$ cat config.mk
export PLATFORM = ihp-sg13g2
export DESIGN_NAME = ram_access_ctrl
export DESIGN_NICKNAME = d
export VERILOG_FILES = /design/src/rtl/ram_pkg.sv /design/src/rtl/ram_access_ctrl.sv
export SDC_FILE = /design/constraint.sdc
export NUM_CORES = 1
export LEC_CHECK = 0
export ABC_AREA = 1
export ABC_CLOCK_PERIOD_IN_PS = 2300
export BUFFER_PORTS_ARGS = -buffer_cell sg13g2_buf_2
export CAP_MARGIN = 10
export CORE_MARGIN = 35
export CORE_UTILIZATION = 57
export CTS_BUF_LIST = sg13g2_buf_4 sg13g2_buf_8 sg13g2_buf_16
export CTS_CLUSTER_DIAMETER = 120
export DETAILED_ROUTE_END_ITERATION = 16
export MAX_ROUTING_LAYER = Metal4
export PLACE_DENSITY_LB_ADDON = 0.12
export SYNTH_ARGS = -nofsm -noshare
export SYNTH_HDL_FRONTEND = slang
export SYNTH_SLANG_ARGS = --single-unit
$ cat constraint.sdc
create_clock -name clk -period 2.3 [get_ports clk]
set_input_delay 0.115 -clock clk [delete_from_list [all_inputs] [get_ports clk]]
set_output_delay 0.115 -clock clk [all_outputs]
set_load 0.02 [all_outputs]
$ cat src/rtl/ram_pkg.sv
// Shared types and default geometry for the single-port RAM request controller.
package ram_pkg;

  localparam int unsigned RAM_AW    = 10;
  localparam int unsigned RAM_DW    = 8;
  localparam int unsigned RAM_DEPTH = 1024;

  typedef enum logic [2:0] {
    IDLE,
    WRITE,
    READ,
    RCAP,
    RESP,
    FILL
  } ram_ctrl_state_t;

endpackage

$ cat src/rtl/ram_access_ctrl.sv
// Request-side controller for a 1-cycle-latency synchronous single-port RAM:
// single read/write requests with a response handshake, plus a bulk fill.
module ram_access_ctrl
  import ram_pkg::*;
#(
  parameter int unsigned AW    = RAM_AW,
  parameter int unsigned DW    = RAM_DW,
  parameter int unsigned DEPTH = RAM_DEPTH
) (
  input  logic          clk,
  input  logic          rst,
  input  logic          req_valid,
  output logic          req_ready,
  input  logic          req_we,
  input  logic [AW-1:0] req_addr,
  input  logic [DW-1:0] req_wdata,
  output logic          rsp_valid,
  input  logic          rsp_ready,
  output logic [DW-1:0] rsp_rdata,
  input  logic          fill_start,
  input  logic [DW-1:0] fill_value,
  output logic          fill_done,
  output logic          busy,
  output logic          ram_cs,
  output logic          ram_mode,
  output logic          ram_bi_en,
  output logic [AW-1:0] ram_addr,
  output logic [DW-1:0] ram_wdata,
  input  logic [DW-1:0] ram_rdata
);

  // One extra bit so the terminal compare against DEPTH-1 never wraps.
  localparam int unsigned CW = AW + 1;

  ram_ctrl_state_t state_q, next_state;

  logic          rdy_q;
  logic [AW-1:0] addr_q;
  logic [DW-1:0] wdata_q;
  logic [DW-1:0] fill_q;
  logic [CW-1:0] cnt_q;
  logic          fill_last;
  logic          accept;
  logic          fill_go;

  assign fill_last = (cnt_q == CW'(DEPTH - 1));

  // State register.
  always_ff @(posedge clk) begin
    if (!rst) begin
      state_q <= IDLE;
    end else begin
      state_q <= next_state;
    end
  end

  // Next-state and RAM-side decode.
  always_comb begin
    next_state = state_q;
    accept     = 1'b0;
    fill_go    = 1'b0;
    ram_cs     = 1'b0;
    ram_mode   = 1'b0;
    ram_addr   = '0;
    ram_wdata  = '0;
    case (state_q)
      IDLE: begin
        if (fill_start) begin
          fill_go    = 1'b1;
          next_state = FILL;
        end else if (req_valid && rdy_q) begin
          accept     = 1'b1;
          next_state = req_we ? WRITE : READ;
        end
      end
      WRITE: begin
        ram_cs     = 1'b1;
        ram_mode   = 1'b1;
        ram_addr   = addr_q;
        ram_wdata  = wdata_q;
        next_state = IDLE;
      end
      READ: begin
        ram_cs     = 1'b1;
        ram_addr   = addr_q;
        next_state = RCAP;
      end
      RCAP: begin
        // Keep the read asserted so the RAM output is still valid at capture.
        ram_cs     = 1'b1;
        ram_addr   = addr_q;
        next_state = RESP;
      end
      RESP: begin
        if (rsp_ready) begin
          next_state = IDLE;
        end
      end
      FILL: begin
        ram_cs    = 1'b1;
        ram_mode  = 1'b1;
        ram_addr  = cnt_q[AW-1:0];
        ram_wdata = fill_q;
        if (fill_last) begin
          next_state = IDLE;
        end
      end
      default: next_state = IDLE;
    endcase
  end

  // Request/fill latches, fill counter, response data and status flags.
  always_ff @(posedge clk) begin
    if (!rst) begin
      rdy_q     <= 1'b0;
      addr_q    <= '0;
      wdata_q   <= '0;
      fill_q    <= '0;
      cnt_q     <= '0;
      rsp_rdata <= '0;
      fill_done <= 1'b0;
    end else begin
      rdy_q     <= (next_state == IDLE);
      fill_done <= (state_q == FILL) && fill_last;
      if (accept) begin
        addr_q  <= req_addr;
        wdata_q <= req_wdata;
      end
      if (fill_go) begin
        fill_q <= fill_value;
        cnt_q  <= '0;
      end else if (state_q == FILL) begin
        cnt_q <= cnt_q + CW'(1);
      end
      if (state_q == RCAP) begin
        rsp_rdata <= ram_rdata;
      end
    end
  end

  // A coincident fill_start withdraws ready so no request is taken that cycle.
  assign req_ready = rdy_q & ~fill_start;
  assign rsp_valid = (state_q == RESP);
  assign busy      = (state_q != IDLE);
  assign ram_bi_en = ram_mode;

endmodule
Word-level counts from Yosys, hierarchy flattened
Cells that the tools add are included.
{ "op_classes": {"eq_ne": 6, "mux": 15, "n_reduce_logical": 9, "add_sub_neg": 1, "n_bitwise": 3} }
{ "op_table": {"columns": ["op", "count"], "rows": [
  ["10-bit one-hot mux with 2 select lines", 1],
  ["8-bit one-hot mux with 2 select lines", 1],
  ["3-bit one-hot mux with 5 select lines", 1],
  ["3-bit 2-to-1 mux", 4],
  ["11-bit by 1-bit adder with 11-bit output, second input constant", 1],
  ["11-bit by 10-bit equality test with 1-bit output, second input constant", 1],
  ["1-bit 2-to-1 mux", 7],
  ["3-bit by 2-bit equality test with 1-bit output, second input constant", 2],
  ["3-bit equality test, second input constant", 2],
  ["3-bit zero test", 2],
  ["2-bit OR reduction", 2],
  ["4-bit OR reduction", 1],
  ["3-bit by 1-bit equality test with 1-bit output, second input constant", 1],
  ["3-bit nonzero test", 1],
  ["3-bit OR reduction", 1],
  ["1-bit logical AND", 2],
  ["2-bit 2-to-1 mux", 1],
  ["1-bit inverter", 2],
  ["1-bit bitwise AND", 1]
]} }
{ "totals": {"output_inout_bits": 33, "ff_bits": 50} }

Longest topological paths before layout
Gate-level depths: netlist of run 1.
{ "depth": {"word_depth": 5, "mapped_depth": 8, "mapped_depth_nobuf": 8} }

Worst setup path before layout of run 1
Ideal clock, no wire load.
{ "synth_path": {"path_kind": "register to register", "from": "register state_q[0]", "to": "register cnt_q[5]", "path_slack_ns": 1.310, "t_arrival_ns": 0.872, "setup_time_ns": 0.117, "path_stages_with_launch": 9, "t_required_ns": 2.183, "path_cell_list": "dfrbpq_1 nor2_2 nand2_1 nor2b_1 buf_8 nor2_2 inv_2 a21oi_1 and2_1"} }
{ "synth_between": {"elab_chain_len": 3, "elab_cells_between_ends": 4} }
{ "synth_lines": {"columns": ["item", "line", "rtl"], "rows": [
  ["start, declared", "ram_access_ctrl.sv:35", "ram_ctrl_state_t state_q, next_state;"],
  ["start signal, assigned", "ram_access_ctrl.sv:53", "state_q <= next_state;"],
  ["3-bit zero test", "ram_access_ctrl.sv:66", "case (state_q)"],
  ["1-bit 2-to-1 mux", "ram_access_ctrl.sv:66", null],
  ["2-bit OR reduction (no source line)", null, null],
  ["end signal, assigned", "ram_access_ctrl.sv:133", "cnt_q <= cnt_q + CW'(1);"],
  ["end, declared", "ram_access_ctrl.sv:41", "logic [CW-1:0] cnt_q;"]
]} }
Several ways; a longest one is shown, not always the timed one.
A chain may end at the register's enable or synchronous reset.

Final worst setup path of run 1
{ "layout_path": {"from": "register state_q[0]", "to": "output port ram_addr[0]"} }
{ "layout_between": {"elab_chain_len": 3, "elab_cells_between_ends": 6} }
{ "layout_lines": {"columns": ["item", "line", "rtl"], "rows": [
  ["3-bit by 2-bit equality test with 1-bit output or 3-bit by 1-bit equality test with 1-bit output (tied branches)", "ram_access_ctrl.sv:66", null],
  ["3-bit OR reduction (no source line)", null, null],
  ["10-bit one-hot mux with 2 select lines (*)", "ram_access_ctrl.sv:66", null],
  ["end, declared", "ram_access_ctrl.sv:27", "output logic [AW-1:0] ram_addr,"]
]} }
Every way passes the cells marked *; elsewhere a longest branch is shown, timed or not.

==> results of run 1 <==
[metal layers]
metal   GRT usage (%)  vias to the layer above  wire length (um)
Metal5              -                        -                 0
Metal2           11.3                      925              4900
Metal1              -                     1214                 -
Metal4              0                        0               137
Metal3           8.80                       23              4470
[final cells by class]
| type | instances | area share, % |
|---|---|---|
| inverter | 49 | 4.90 |
| clock buffer | 9 | 2.32 |
| timing repair buffer | 87 | 13.6 |
| clock inverter | 6 | 0.580 |
| multi-input combinational | 185 | 28.6 |
| tie | 50 | 6.45 |
| sequential | 50 | 43.5 |
[Yosys cell counts]
cell	n	area, um^2
sg13g2_a21o_1	1	12.7
sg13g2_dfrbpq_1	50	2450
sg13g2_nand2b_1	3	27.2
sg13g2_nor2b_1	6	54.4
sg13g2_nand2_2	5	54.4
sg13g2_and2_1	1	9.07
sg13g2_nor2_1	22	160
sg13g2_nand3_1	3	27.2
sg13g2_inv_2	2	14.5
sg13g2_buf_1	5	36.3
sg13g2_inv_1	46	250
sg13g2_or2_1	1	9.07
sg13g2_nand2_1	36	261
sg13g2_inv_4	1	10.9
sg13g2_buf_8	2	47.2
sg13g2_o21ai_1	52	472
sg13g2_buf_2	2	18.1
sg13g2_nor3_2	2	32.7
sg13g2_nand4_1	2	21.8
sg13g2_a21oi_1	38	345
sg13g2_nor3_1	8	72.6
sg13g2_nor2_2	5	54.4
sg13g2_tiehi	1	7.26
sg13g2_buf_4	5	72.6
[where the power goes]
group	switching, mW	internal [mW]
sequential	0.0143	1.22
clock	0.187	0.152
combinational	0.0971	0.0557
[how the worst max path moves through the flow]
stage | startpoint | end | slack (ps) | cells after the start
after floorplan | state_q[0]$_SDFF_PN0_ | cnt_q[5]$_SDFFE_PP0P_ | 1310 | 8
after global placement | state_q[0]$_SDFF_PN0_ | cnt_q[5]$_SDFFE_PP0P_ | 1030 | 8
after detailed placement | state_q[0]$_SDFF_PN0_ | addr_q[3]$_SDFFE_PN0P_ | 980 | 6
after CTS | state_q[0]$_SDFF_PN0_ | ram_wdata[6] | 830 | 6
after global routing | state_q[0]$_SDFF_PN0_ | ram_addr[0] | 720 | 6
final | state_q[0]$_SDFF_PN0_ | ram_addr[0] | 870 | 6
[critical path, delay by kind of cell (launching register included)]
family          cells  cell delay (ps)
compound gates      1               60
buf+inv             3              410
flops               1              260
simple gates        2              360
[metrics by stage]
step / hold WS [ps] / setup slack, ps
detailed placement: 278 / 984
floorplan: 214 / 1310
global placement: 275 / 1030
finish: 44.7 / 869
CTS: 37.3 / 832
global route: 34.9 / 723
[registers in the layout, indices dropped and copies added (netlist names)]
signal / flops
state_q: 3
rsp_rdata: 8
wdata_q: 8
cnt_q: 11
rdy_q: 1
fill_q: 8
addr_q: 10
fill_done: 1
[kinds of logic (layout without fill, tap and decap cells)]
family | count (synthesis) | after routing
AOI/OAI and AO/OA | 91 | 91
buffers and inverters | 63 | 151
DFF | 50 | 50
other | 1 | 50
and+or+nand+nor | 94 | 94
==> impl_metrics.json, run 1 <==
{
  "setup-violations-final": 0,
  "drv_slew": 0,
  "placement_rows": 22,
  "clock_root_buffer": "sg13g2_buf_4",
  "chipWidth_um": 159,
  "max_freq_mhz": 699,
  "cts_made_buffers": 9,
  "grt_setup_unrepaired": "false",
  "outcome": "complete, no violations",
  "worstPathCellList": "inv_4 -> nor3_2 -> buf_1 -> nand2_1 -> o21ai_1 -> buf_2",
  "layout.cells.most_common_list": "74 x sg13g2_buf_2, 52 x sg13g2_inv_1, 52 x sg13g2_o21ai_1",
  "vias": 2162,
  "setup.worst_path.class": "reg -> out",
  "dr.first_iter.drc_count": 87,
  "cell_depth_of_the_worst_min_delay_path": 3,
  "syn_area_per_cell_um2": 15.1,
  "fraction_of_the_mapped_netlist_area_in_compound_gates_pct": 18.3,
  "min-delay-start": "fill_value[6]",
  "post-route-cell-area_um2": 5630,
  "drc": 0,
  "crit-reg2reg-launch": "state_q[0]$_SDFF_PN0_",
  "route.detailed.vias_per_inst": 4.96,
  "synth_comb_area_leader": "compound AO/OA/AOI/OAI gates",
  "weighted_congestion_at_the_end_of_routability_driven_global_placement": 0.685,
  "fin_crit_ps": 1430,
  "antenna_found_initial": 0,
  "post-dp-hpwl_um": 8050,
  "post_synth_design_cell_area_um2": 4520,
  "skew_ps": 3.15,
  "final_core_utilization_pct": 76.2,
  "syn_to_final_growth_pct": 24.6,
  "worst_slew_pin_slew_ps": 305,
  "worst_setup_path_end_kind": "output pin",
  "via_count_of_the_first_global_routing_pass": 2219,
  "yosys.area_share.xor_xnor_pct": 0,
  "cts-root-to-sink-buffers": 2,
  "worst-r2r-setup-slack_ps": 970,
  "post_cts_hold_buffer_count": 0,
  "timing.max_cap.violations": 0,
  "crit_path_top_delay_cell": "sg13g2_dfrbpq_1",
  "grt_pass1_wl_um": 14300,
  "post_layout_net_count": 472,
  "die_h_um": 159,
  "ioPinCount": 73,
  "die_area_um2": 25300,
  "tritoncts": "done",
  "cts_post_setup_buffers_inserted": 0,
  "total_leakage_power_nw": 133,
  "startpoint_type": "flop",
  "dpl_cell_area_um2": 5470,
  "crit_path_max_incr_delay_ps": 260,
  "final.fill_count": 374,
  "reg2regPathDepth": 8,
  "layout.cells.most_common": "sg13g2_buf_2",
  "synthesis.yosys.warnings": 1,
  "yosys-mux-area-fraction_pct": 0,
  "synth_simple_gate_area_share_pct": 17.3,
  "numClockSinks": 50,
  "yosysSeqAreaShare_pct": 54.2,
  "clkTransAtPathRegs_ps": 50,
  "worst_hold_path_type": "in -> reg",
  "detail_route.first_pass.iterations": 4,
  "tapcell.inserted": 0,
  "finalWirelength_um": 9510,
  "ir_drop_v": 0.00401,
  "multi_input_comb_area_um2": 1610,
  "p_per_area_nw_per_um2": 307,
  "post_drt_wl_per_cell_um": 21.8,
  "antenna_violating_nets_post_route": 0,
  "hold_viol_final": 0,
  "num_antenna_cells": 0,
  "postCtsResizedCells": 0,
  "design_power_total_mw": 1.73,
  "grt_overflow_total": 0,
  "clkLatencyLatePin_ps": 230,
  "post-route-period-util_pct": 62.2,
  "core_area_um2": 7380,
  "initial_core_util_pct": 61.2,
  "seq_area_um2": 2450,
  "crit_path_max_fanout": 8,
  "setup_total_negative_slack_ps": 0,
  "distinct_cells_synth": 24,
  "dp.cells": 421,
  "slew_headroom_pct": 87.8,
  "grt_max_degree": 9,
  "numPortBuffers": 72,
  "regToRegEndpoint": "cnt_q[5]$_SDFFE_PP0P_",
  "cp_data_arrival_time_ps": 1320,
  "endpoint_required_time_on_the_critical_path_ps": 2180,
  "drive_above_1_share_pct": 22.5,
  "htree_num_levels": 3,
  "drv_fanout": 0,
  "timing.hold.worst_endpoint": "fill_q[6]$_SDFFE_PN0P_",
  "grt_use_total_pct": 6.87,
  "layout.cells.non_filler": 436,
  "yosys_register_bits": 50,
  "netlist_instances": 299
}
No activity file was read; power rests on OpenSTA's default activity.
==> run 2, diff against run 1 <==
--- a/config.mk
+++ b/config.mk
@@ -6,11 +6,11 @@
 export NUM_CORES = 1
 export LEC_CHECK = 0
 export ABC_AREA = 1
-export ABC_CLOCK_PERIOD_IN_PS = 2300
+export ABC_CLOCK_PERIOD_IN_PS = 1400
 export BUFFER_PORTS_ARGS = -buffer_cell sg13g2_buf_2
 export CAP_MARGIN = 10
 export CORE_MARGIN = 35
-export CORE_UTILIZATION = 57
+export CORE_UTILIZATION = 53
 export CTS_BUF_LIST = sg13g2_buf_4 sg13g2_buf_8 sg13g2_buf_16
 export CTS_CLUSTER_DIAMETER = 120
 export DETAILED_ROUTE_END_ITERATION = 16
==> constraint.sdc (replaced) <==
create_clock -name clk -period 1.4 [get_ports clk]
set_input_delay 0.07 -clock clk [delete_from_list [all_inputs] [get_ports clk]]
set_output_delay 0.07 -clock clk [all_outputs]
set_load 0.02 [all_outputs]
==> run 2 against run 1 <==
Compared with the run above: register-to-register slack worse by 770 ps; via count up 0.79%; count of clock-buffer cells in the layout unchanged; first-iteration DRC count rose by 60%; worst setup slack got worse by 760 ps; global-route usage is 0.17 points higher; routed wire length rose by 3.5%; critical endpoint is now ram_addr[9]; largest cell class unchanged; largest power group unchanged; highest routed layer unchanged.
==> impl_metrics.json, run 2 (synthesized netlist as in run 1, its figures left out) <==
{
  "endpoint_required_time_on_the_critical_path_ps": 1330,
  "post_layout_worst_setup_margin_ps": 110,
  "fin_crit_ps": 1290,
  "setup.worst_path.class": "reg -> out",
  "via_count_of_the_first_global_routing_pass": 2316,
  "detail_route.first_pass.iterations": 4,
  "p_per_area_nw_per_um2": 494,
  "grt_setup_unrepaired": "true",
  "critPathBufInv": 3,
  "cts_made_buffers": 9,
  "max_freq_mhz": 775,
  "die_area_um2": 26400,
  "antenna_violating_nets_post_route": 0,
  "startpoint_type": "flop",
  "core_area_um2": 8010,
  "ioPinCount": 73,
  "initial_core_util_pct": 56.4,
  "worst_slew_pin_slew_ps": 283,
  "clkLatencyLatePin_ps": 230,
  "tritoncts": "done",
  "ir_drop_v": 0.00839,
  "grt_pass1_wl_um": 14800,
  "dp.cells": 425,
  "worst_path_dominant_cell_family": "buffers and inverters",
  "reg_top3": "cnt_q: 11 flops, addr_q: 10 flops",
  "weighted_congestion_at_the_end_of_routability_driven_global_placement": 0.640,
  "clkTransAtPathRegs_ps": 50,
  "worst_setup_path_end_kind": "output pin",
  "slew_headroom_pct": 88.7,
  "drc": 0,
  "antenna_found_initial": 0,
  "placement.setup.worst_slack_ps": 268,
  "cts-root-to-sink-buffers": 2,
  "crit_path_max_incr_delay_ps": 260,
  "route.detailed.vias_per_inst": 4.85,
  "clock_root_buffer": "sg13g2_buf_4",
  "timing.max_cap.violations": 0,
  "numPortBuffers": 72,
  "cp_data_arrival_time_ps": 1220,
  "drive_above_1_share_pct": 22.5,
  "post_drt_wl_per_cell_um": 21.9,
  "placement_rows": 23,
  "outcome": "complete, no violations",
  "skew_ps": 3.55,
  "grt_overflow_total": 0,
  "post-dp-hpwl_um": 8140,
  "drv_fanout": 0,
  "layout.cells.most_common": "sg13g2_buf_2",
  "numClockSinks": 50,
  "drv_slew": 0,
  "total_leakage_power_nw": 164,
  "crit_path_max_fanout": 6,
  "post_layout_net_count": 485,
  "chipWidth_um": 162,
  "hold_slack_ps": 16.2,
  "setup_total_negative_slack_ps": 0,
  "grt_max_degree": 9,
  "largest_reg_flops": 11,
  "tapcell.inserted": 0,
  "htree_num_levels": 3,
  "post-route-period-util_pct": 92.1,
  "worst_hold_path_type": "in -> reg",
  "die_h_um": 162,
  "syn_to_final_growth_pct": 28.5,
  "num_antenna_cells": 0,
  "grt_use_total_pct": 7.05,
  "layout.cells.non_filler": 449,
  "vias": 2179,
  "finalWirelength_um": 9840,
  "hold_viol_final": 0,
  "setup-violations-final": 0,
  "layout.cells.most_common_list": "73 x sg13g2_buf_2, 52 x sg13g2_inv_1, 52 x sg13g2_o21ai_1",
  "crit_path_top_delay_cell": "sg13g2_dfrbpq_1",
  "dr.first_iter.drc_count": 139,
  "max_flop_register": "cnt_q",
  "worstPathCellList": "inv_4 -> nor2_2 -> nand2_2 -> buf_1 -> o21ai_1 -> buf_2"
}
-- run 2: final timing paths --
kind	start	end	slack [ps]	cells after the start
setup / recovery	state_q[0]$_SDFF_PN0_	ram_addr[9]	110	6
setup reg to reg	state_q[0]$_SDFF_PN0_	fill_q[4]$_SDFFE_PN0P_	200	7
hold reg to reg	rsp_rdata[0]$_SDFFE_PN0P_	rsp_rdata[0]$_SDFFE_PN0P_	290	2
hold / removal	fill_value[3]	fill_q[3]$_SDFFE_PN0P_	20	3
-- run 2: stage by stage --
stage | power, mW | utilization (%) | instance area [um^2]
after floorplan | 2.22 | - | 4880
after global placement | 2.32 | 69.0 | 5530
after detailed placement | 2.32 | 69.0 | 5530
after CTS | 2.88 | 71.8 | 5760
after global routing | 2.98 | 72.5 | 5810
final | 2.87 | 72.5 | 5810
-- run 2: timing repair --
action	CTS	global route
hold buffers	4	1
resized for setup	0	2
endpoints found under the setup margin	0	9
hold endpoints to repair	4	1
setup buffers	0	4
-- run 2: power breakdown --
part	total (mW)	switching (mW)	internal, mW
clock	0.562	0.312	0.250
sequential	2.03	0.0223	2.01
combinational	0.280	0.167	0.113
-- run 2: cell type report --
type	count	area, um^2
Sequential cell	50	2450
Fill cell	410	2200
Multi-Input combinational cell	185	1620
Timing Repair Buffer	100	936
Tie cell	50	363
Inverter	49	276
Clock buffer	9	131
Clock inverter	6	32.7
-- run 2: tightest hold or removal path, cell delays in order --
cell and delay (ps):
sg13g2_buf_2 60, sg13g2_inv_1 30, sg13g2_a21oi_1 60
-- run 2: routing by layer --
layer,up-vias,GRT usage [%],wire length (um),part of all wire [%]
Metal1,1242,-,-,-
Metal2,909,12.8,5440,55
Metal3,28,8.10,4300,44
Metal4,0,0,96,0.98
Metal5,-,-,0,0
==> run 3, diff against run 2 <==
--- a/config.mk
+++ b/config.mk
@@ -7,15 +7,16 @@
 export LEC_CHECK = 0
 export ABC_AREA = 1
 export ABC_CLOCK_PERIOD_IN_PS = 1400
-export BUFFER_PORTS_ARGS = -buffer_cell sg13g2_buf_2
 export CAP_MARGIN = 10
 export CORE_MARGIN = 35
-export CORE_UTILIZATION = 53
+export CORE_UTILIZATION = 61
 export CTS_BUF_LIST = sg13g2_buf_4 sg13g2_buf_8 sg13g2_buf_16
 export CTS_CLUSTER_DIAMETER = 120
 export DETAILED_ROUTE_END_ITERATION = 16
+export DONT_BUFFER_PORTS = 1
 export MAX_ROUTING_LAYER = Metal4
 export PLACE_DENSITY_LB_ADDON = 0.12
+export REMOVE_ABC_BUFFERS = 1
 export SYNTH_ARGS = -nofsm -noshare
 export SYNTH_HDL_FRONTEND = slang
 export SYNTH_SLANG_ARGS = --single-unit
==> run 3 against run 2 <==
Compared with the run above: first-iteration DRC count is 8.6% higher; hold slack better by 18 ps; power grew 0.50%; cell area is 1.2% lower; register-to-register slack got worse by 100 ps.
==> impl_metrics.json, run 3 (synthesized netlist as in run 1, its figures left out) <==
{
  "outcome": "complete, no violations",
  "syn_to_final_growth_pct": 26.9,
  "ioPinCount": 73,
  "route.layer.metal2.wl_um": 6320,
  "tritoncts": "done",
  "clkLatencyLatePin_ps": 230,
  "die_area_um2": 24400,
  "placement_rows": 22,
  "detail_route.first_pass.iterations": 4,
  "ir_drop_v": 0.00649,
  "hold_viol_final": 0,
  "grt_use_total_pct": 8.10,
  "p_per_area_nw_per_um2": 503,
  "drc": 0,
  "global_route.peak_usage_layer": "Metal2",
  "grt_setup_unrepaired": "true",
  "global_route.usage.metal2_pct": 16.0,
  "final_core_utilization_pct": 80.3,
  "vias": 2283,
  "grt_use_metal3_pct": 8.28,
  "clkTransAtPathRegs_ps": 50,
  "endpoint_required_time_on_the_critical_path_ps": 1330,
  "dr_wl_metal3_um": 4210,
  "total_leakage_power_nw": 126,
  "post_layout_net_count": 459,
  "skew_ps": 2.79,
  "layout.cells.most_common_list": "52 x sg13g2_inv_1, 52 x sg13g2_o21ai_1, 50 x sg13g2_dfrbpq_1, 50 x sg13g2_tiehi",
  "drv_slew": 0,
  "via_count_of_the_first_global_routing_pass": 2318,
  "numPortBuffers": 0,
  "dp.cells": 365,
  "grt_max_degree": 34,
  "numClockSinks": 50,
  "drive_above_1_share_pct": 6.15,
  "crit_path_max_fanout": 8,
  "num_antenna_cells": 0,
  "grt_overflow_total": 0,
  "slew_headroom_pct": 88.2,
  "clock_root_buffer": "sg13g2_buf_4",
  "timing.max_cap.violations": 0,
  "drv_fanout": 0,
  "antenna_violating_nets_post_route": 0,
  "startpoint_type": "flop",
  "worst_hold_path_type": "in -> reg",
  "fin_crit_ps": 1300,
  "dr_wl_metal4_um": 259,
  "setup.worst_path.class": "reg -> out",
  "dr.first_iter.drc_count": 151,
  "antenna_found_initial": 0,
  "layout.cells.non_filler": 423,
  "grt_pass1_wl_um": 15700,
  "chipWidth_um": 156,
  "reg_top3": "cnt_q: 11 flops, addr_q: 10 flops",
  "post-route-period-util_pct": 92.9,
  "post-dp-hpwl_um": 7980,
  "largest_reg_flops": 11,
  "core_area_um2": 7150,
  "cts_made_buffers": 9,
  "crit_path_max_incr_delay_ps": 270,
  "cp_data_arrival_time_ps": 1230,
  "tapcell.inserted": 0,
  "finalWirelength_um": 10800,
  "post_drt_wl_per_cell_um": 25.5,
  "setup-violations-final": 0,
  "initial_core_util_pct": 63.3,
  "route.detailed.vias_per_inst": 5.40,
  "die_h_um": 156,
  "max_freq_mhz": 769,
  "worstPathCellList": "inv_4 -> nor2_2 -> nand2_2 -> buf_1 -> o21ai_1",
  "cts-root-to-sink-buffers": 2,
  "worst_setup_path_end_kind": "output pin",
  "grt_util_metal4_pct": 0,
  "worst_slew_pin_slew_ps": 295,
  "weighted_congestion_at_the_end_of_routability_driven_global_placement": 0.640,
  "max_flop_register": "cnt_q",
  "crit_path_top_delay_cell": "sg13g2_dfrbpq_1",
  "htree_num_levels": 3
}
## run 3: worst max-delay path, delay by kind of cell, from the launching register on
| family | cells | cell delay, ps |
|---|---|---|
| flops | 1 | 270 |
| simple gates | 2 | 260 |
| buf+inv | 2 | 200 |
| compound gates | 1 | 260 |
## run 3: power by group
part / switching (mW) / total (mW) / internal [mW]
combinational: 0.172 / 0.288 / 0.116
sequential: 0.0258 / 2.03 / 2.01
clock: 0.315 / 0.565 / 0.250
total: 0.513 / 2.88 / 2.37
## run 3: area by class of cell
| cell class | count | area, um^2 |
|---|---|---|
| Clock inverter | 6 | 32.7 |
| Fill cell | 281 | 1410 |
| Multi-Input combinational cell | 185 | 1620 |
| Sequential cell | 50 | 2450 |
| Inverter | 49 | 276 |
| Tie cell | 50 | 363 |
| Clock buffer | 9 | 131 |
| Timing Repair Buffer | 74 | 864 |
## run 3: layer usage
metal	vias up	part of all wire [%]
Metal5	-	0
Metal4	0	2.4
Metal3	61	39
Metal2	1031	59
Metal1	1191	-
## run 3: path summary, 6_finish.rpt
check                               from                      to  slack [ps]  depth (start not counted)
setup / recovery   state_q[0]$_SDFF_PN0_             ram_addr[2]         100                          5
setup reg to reg   state_q[0]$_SDFF_PN0_  fill_q[7]$_SDFFE_PN0P_         100                          7
hold reg to reg   addr_q[2]$_SDFFE_PN0P_  addr_q[2]$_SDFFE_PN0P_         290                          2
hold / removal               req_addr[7]  addr_q[7]$_SDFFE_PN0P_          30                          2
## run 3: per-stage QoR
stage               power [mW]  setup WS (ps)  instance area, um^2  hold WS, ps  setup TNS [ps]
floorplan                 2.19           -218                 4700          157           -4150
global placement          2.25            247                 4930          174               0
detailed placement        2.26            196                 4930          174               0
CTS                       2.88          0.802                 5680         15.9               0
global route              2.97          -2.43                 5740         2.37           -2.43
finish                    2.88           99.2                 5740         34.5               0
## run 3: timing repair
action / in CTS / in global routing
setup buffers: 0 / 2
gates resized for setup: 0 / 2
pin swaps: 1 / 1
hold endpoints to repair: 35 / 0
hold buffers: 36 / 0
endpoints found under the setup margin: 1 / 8
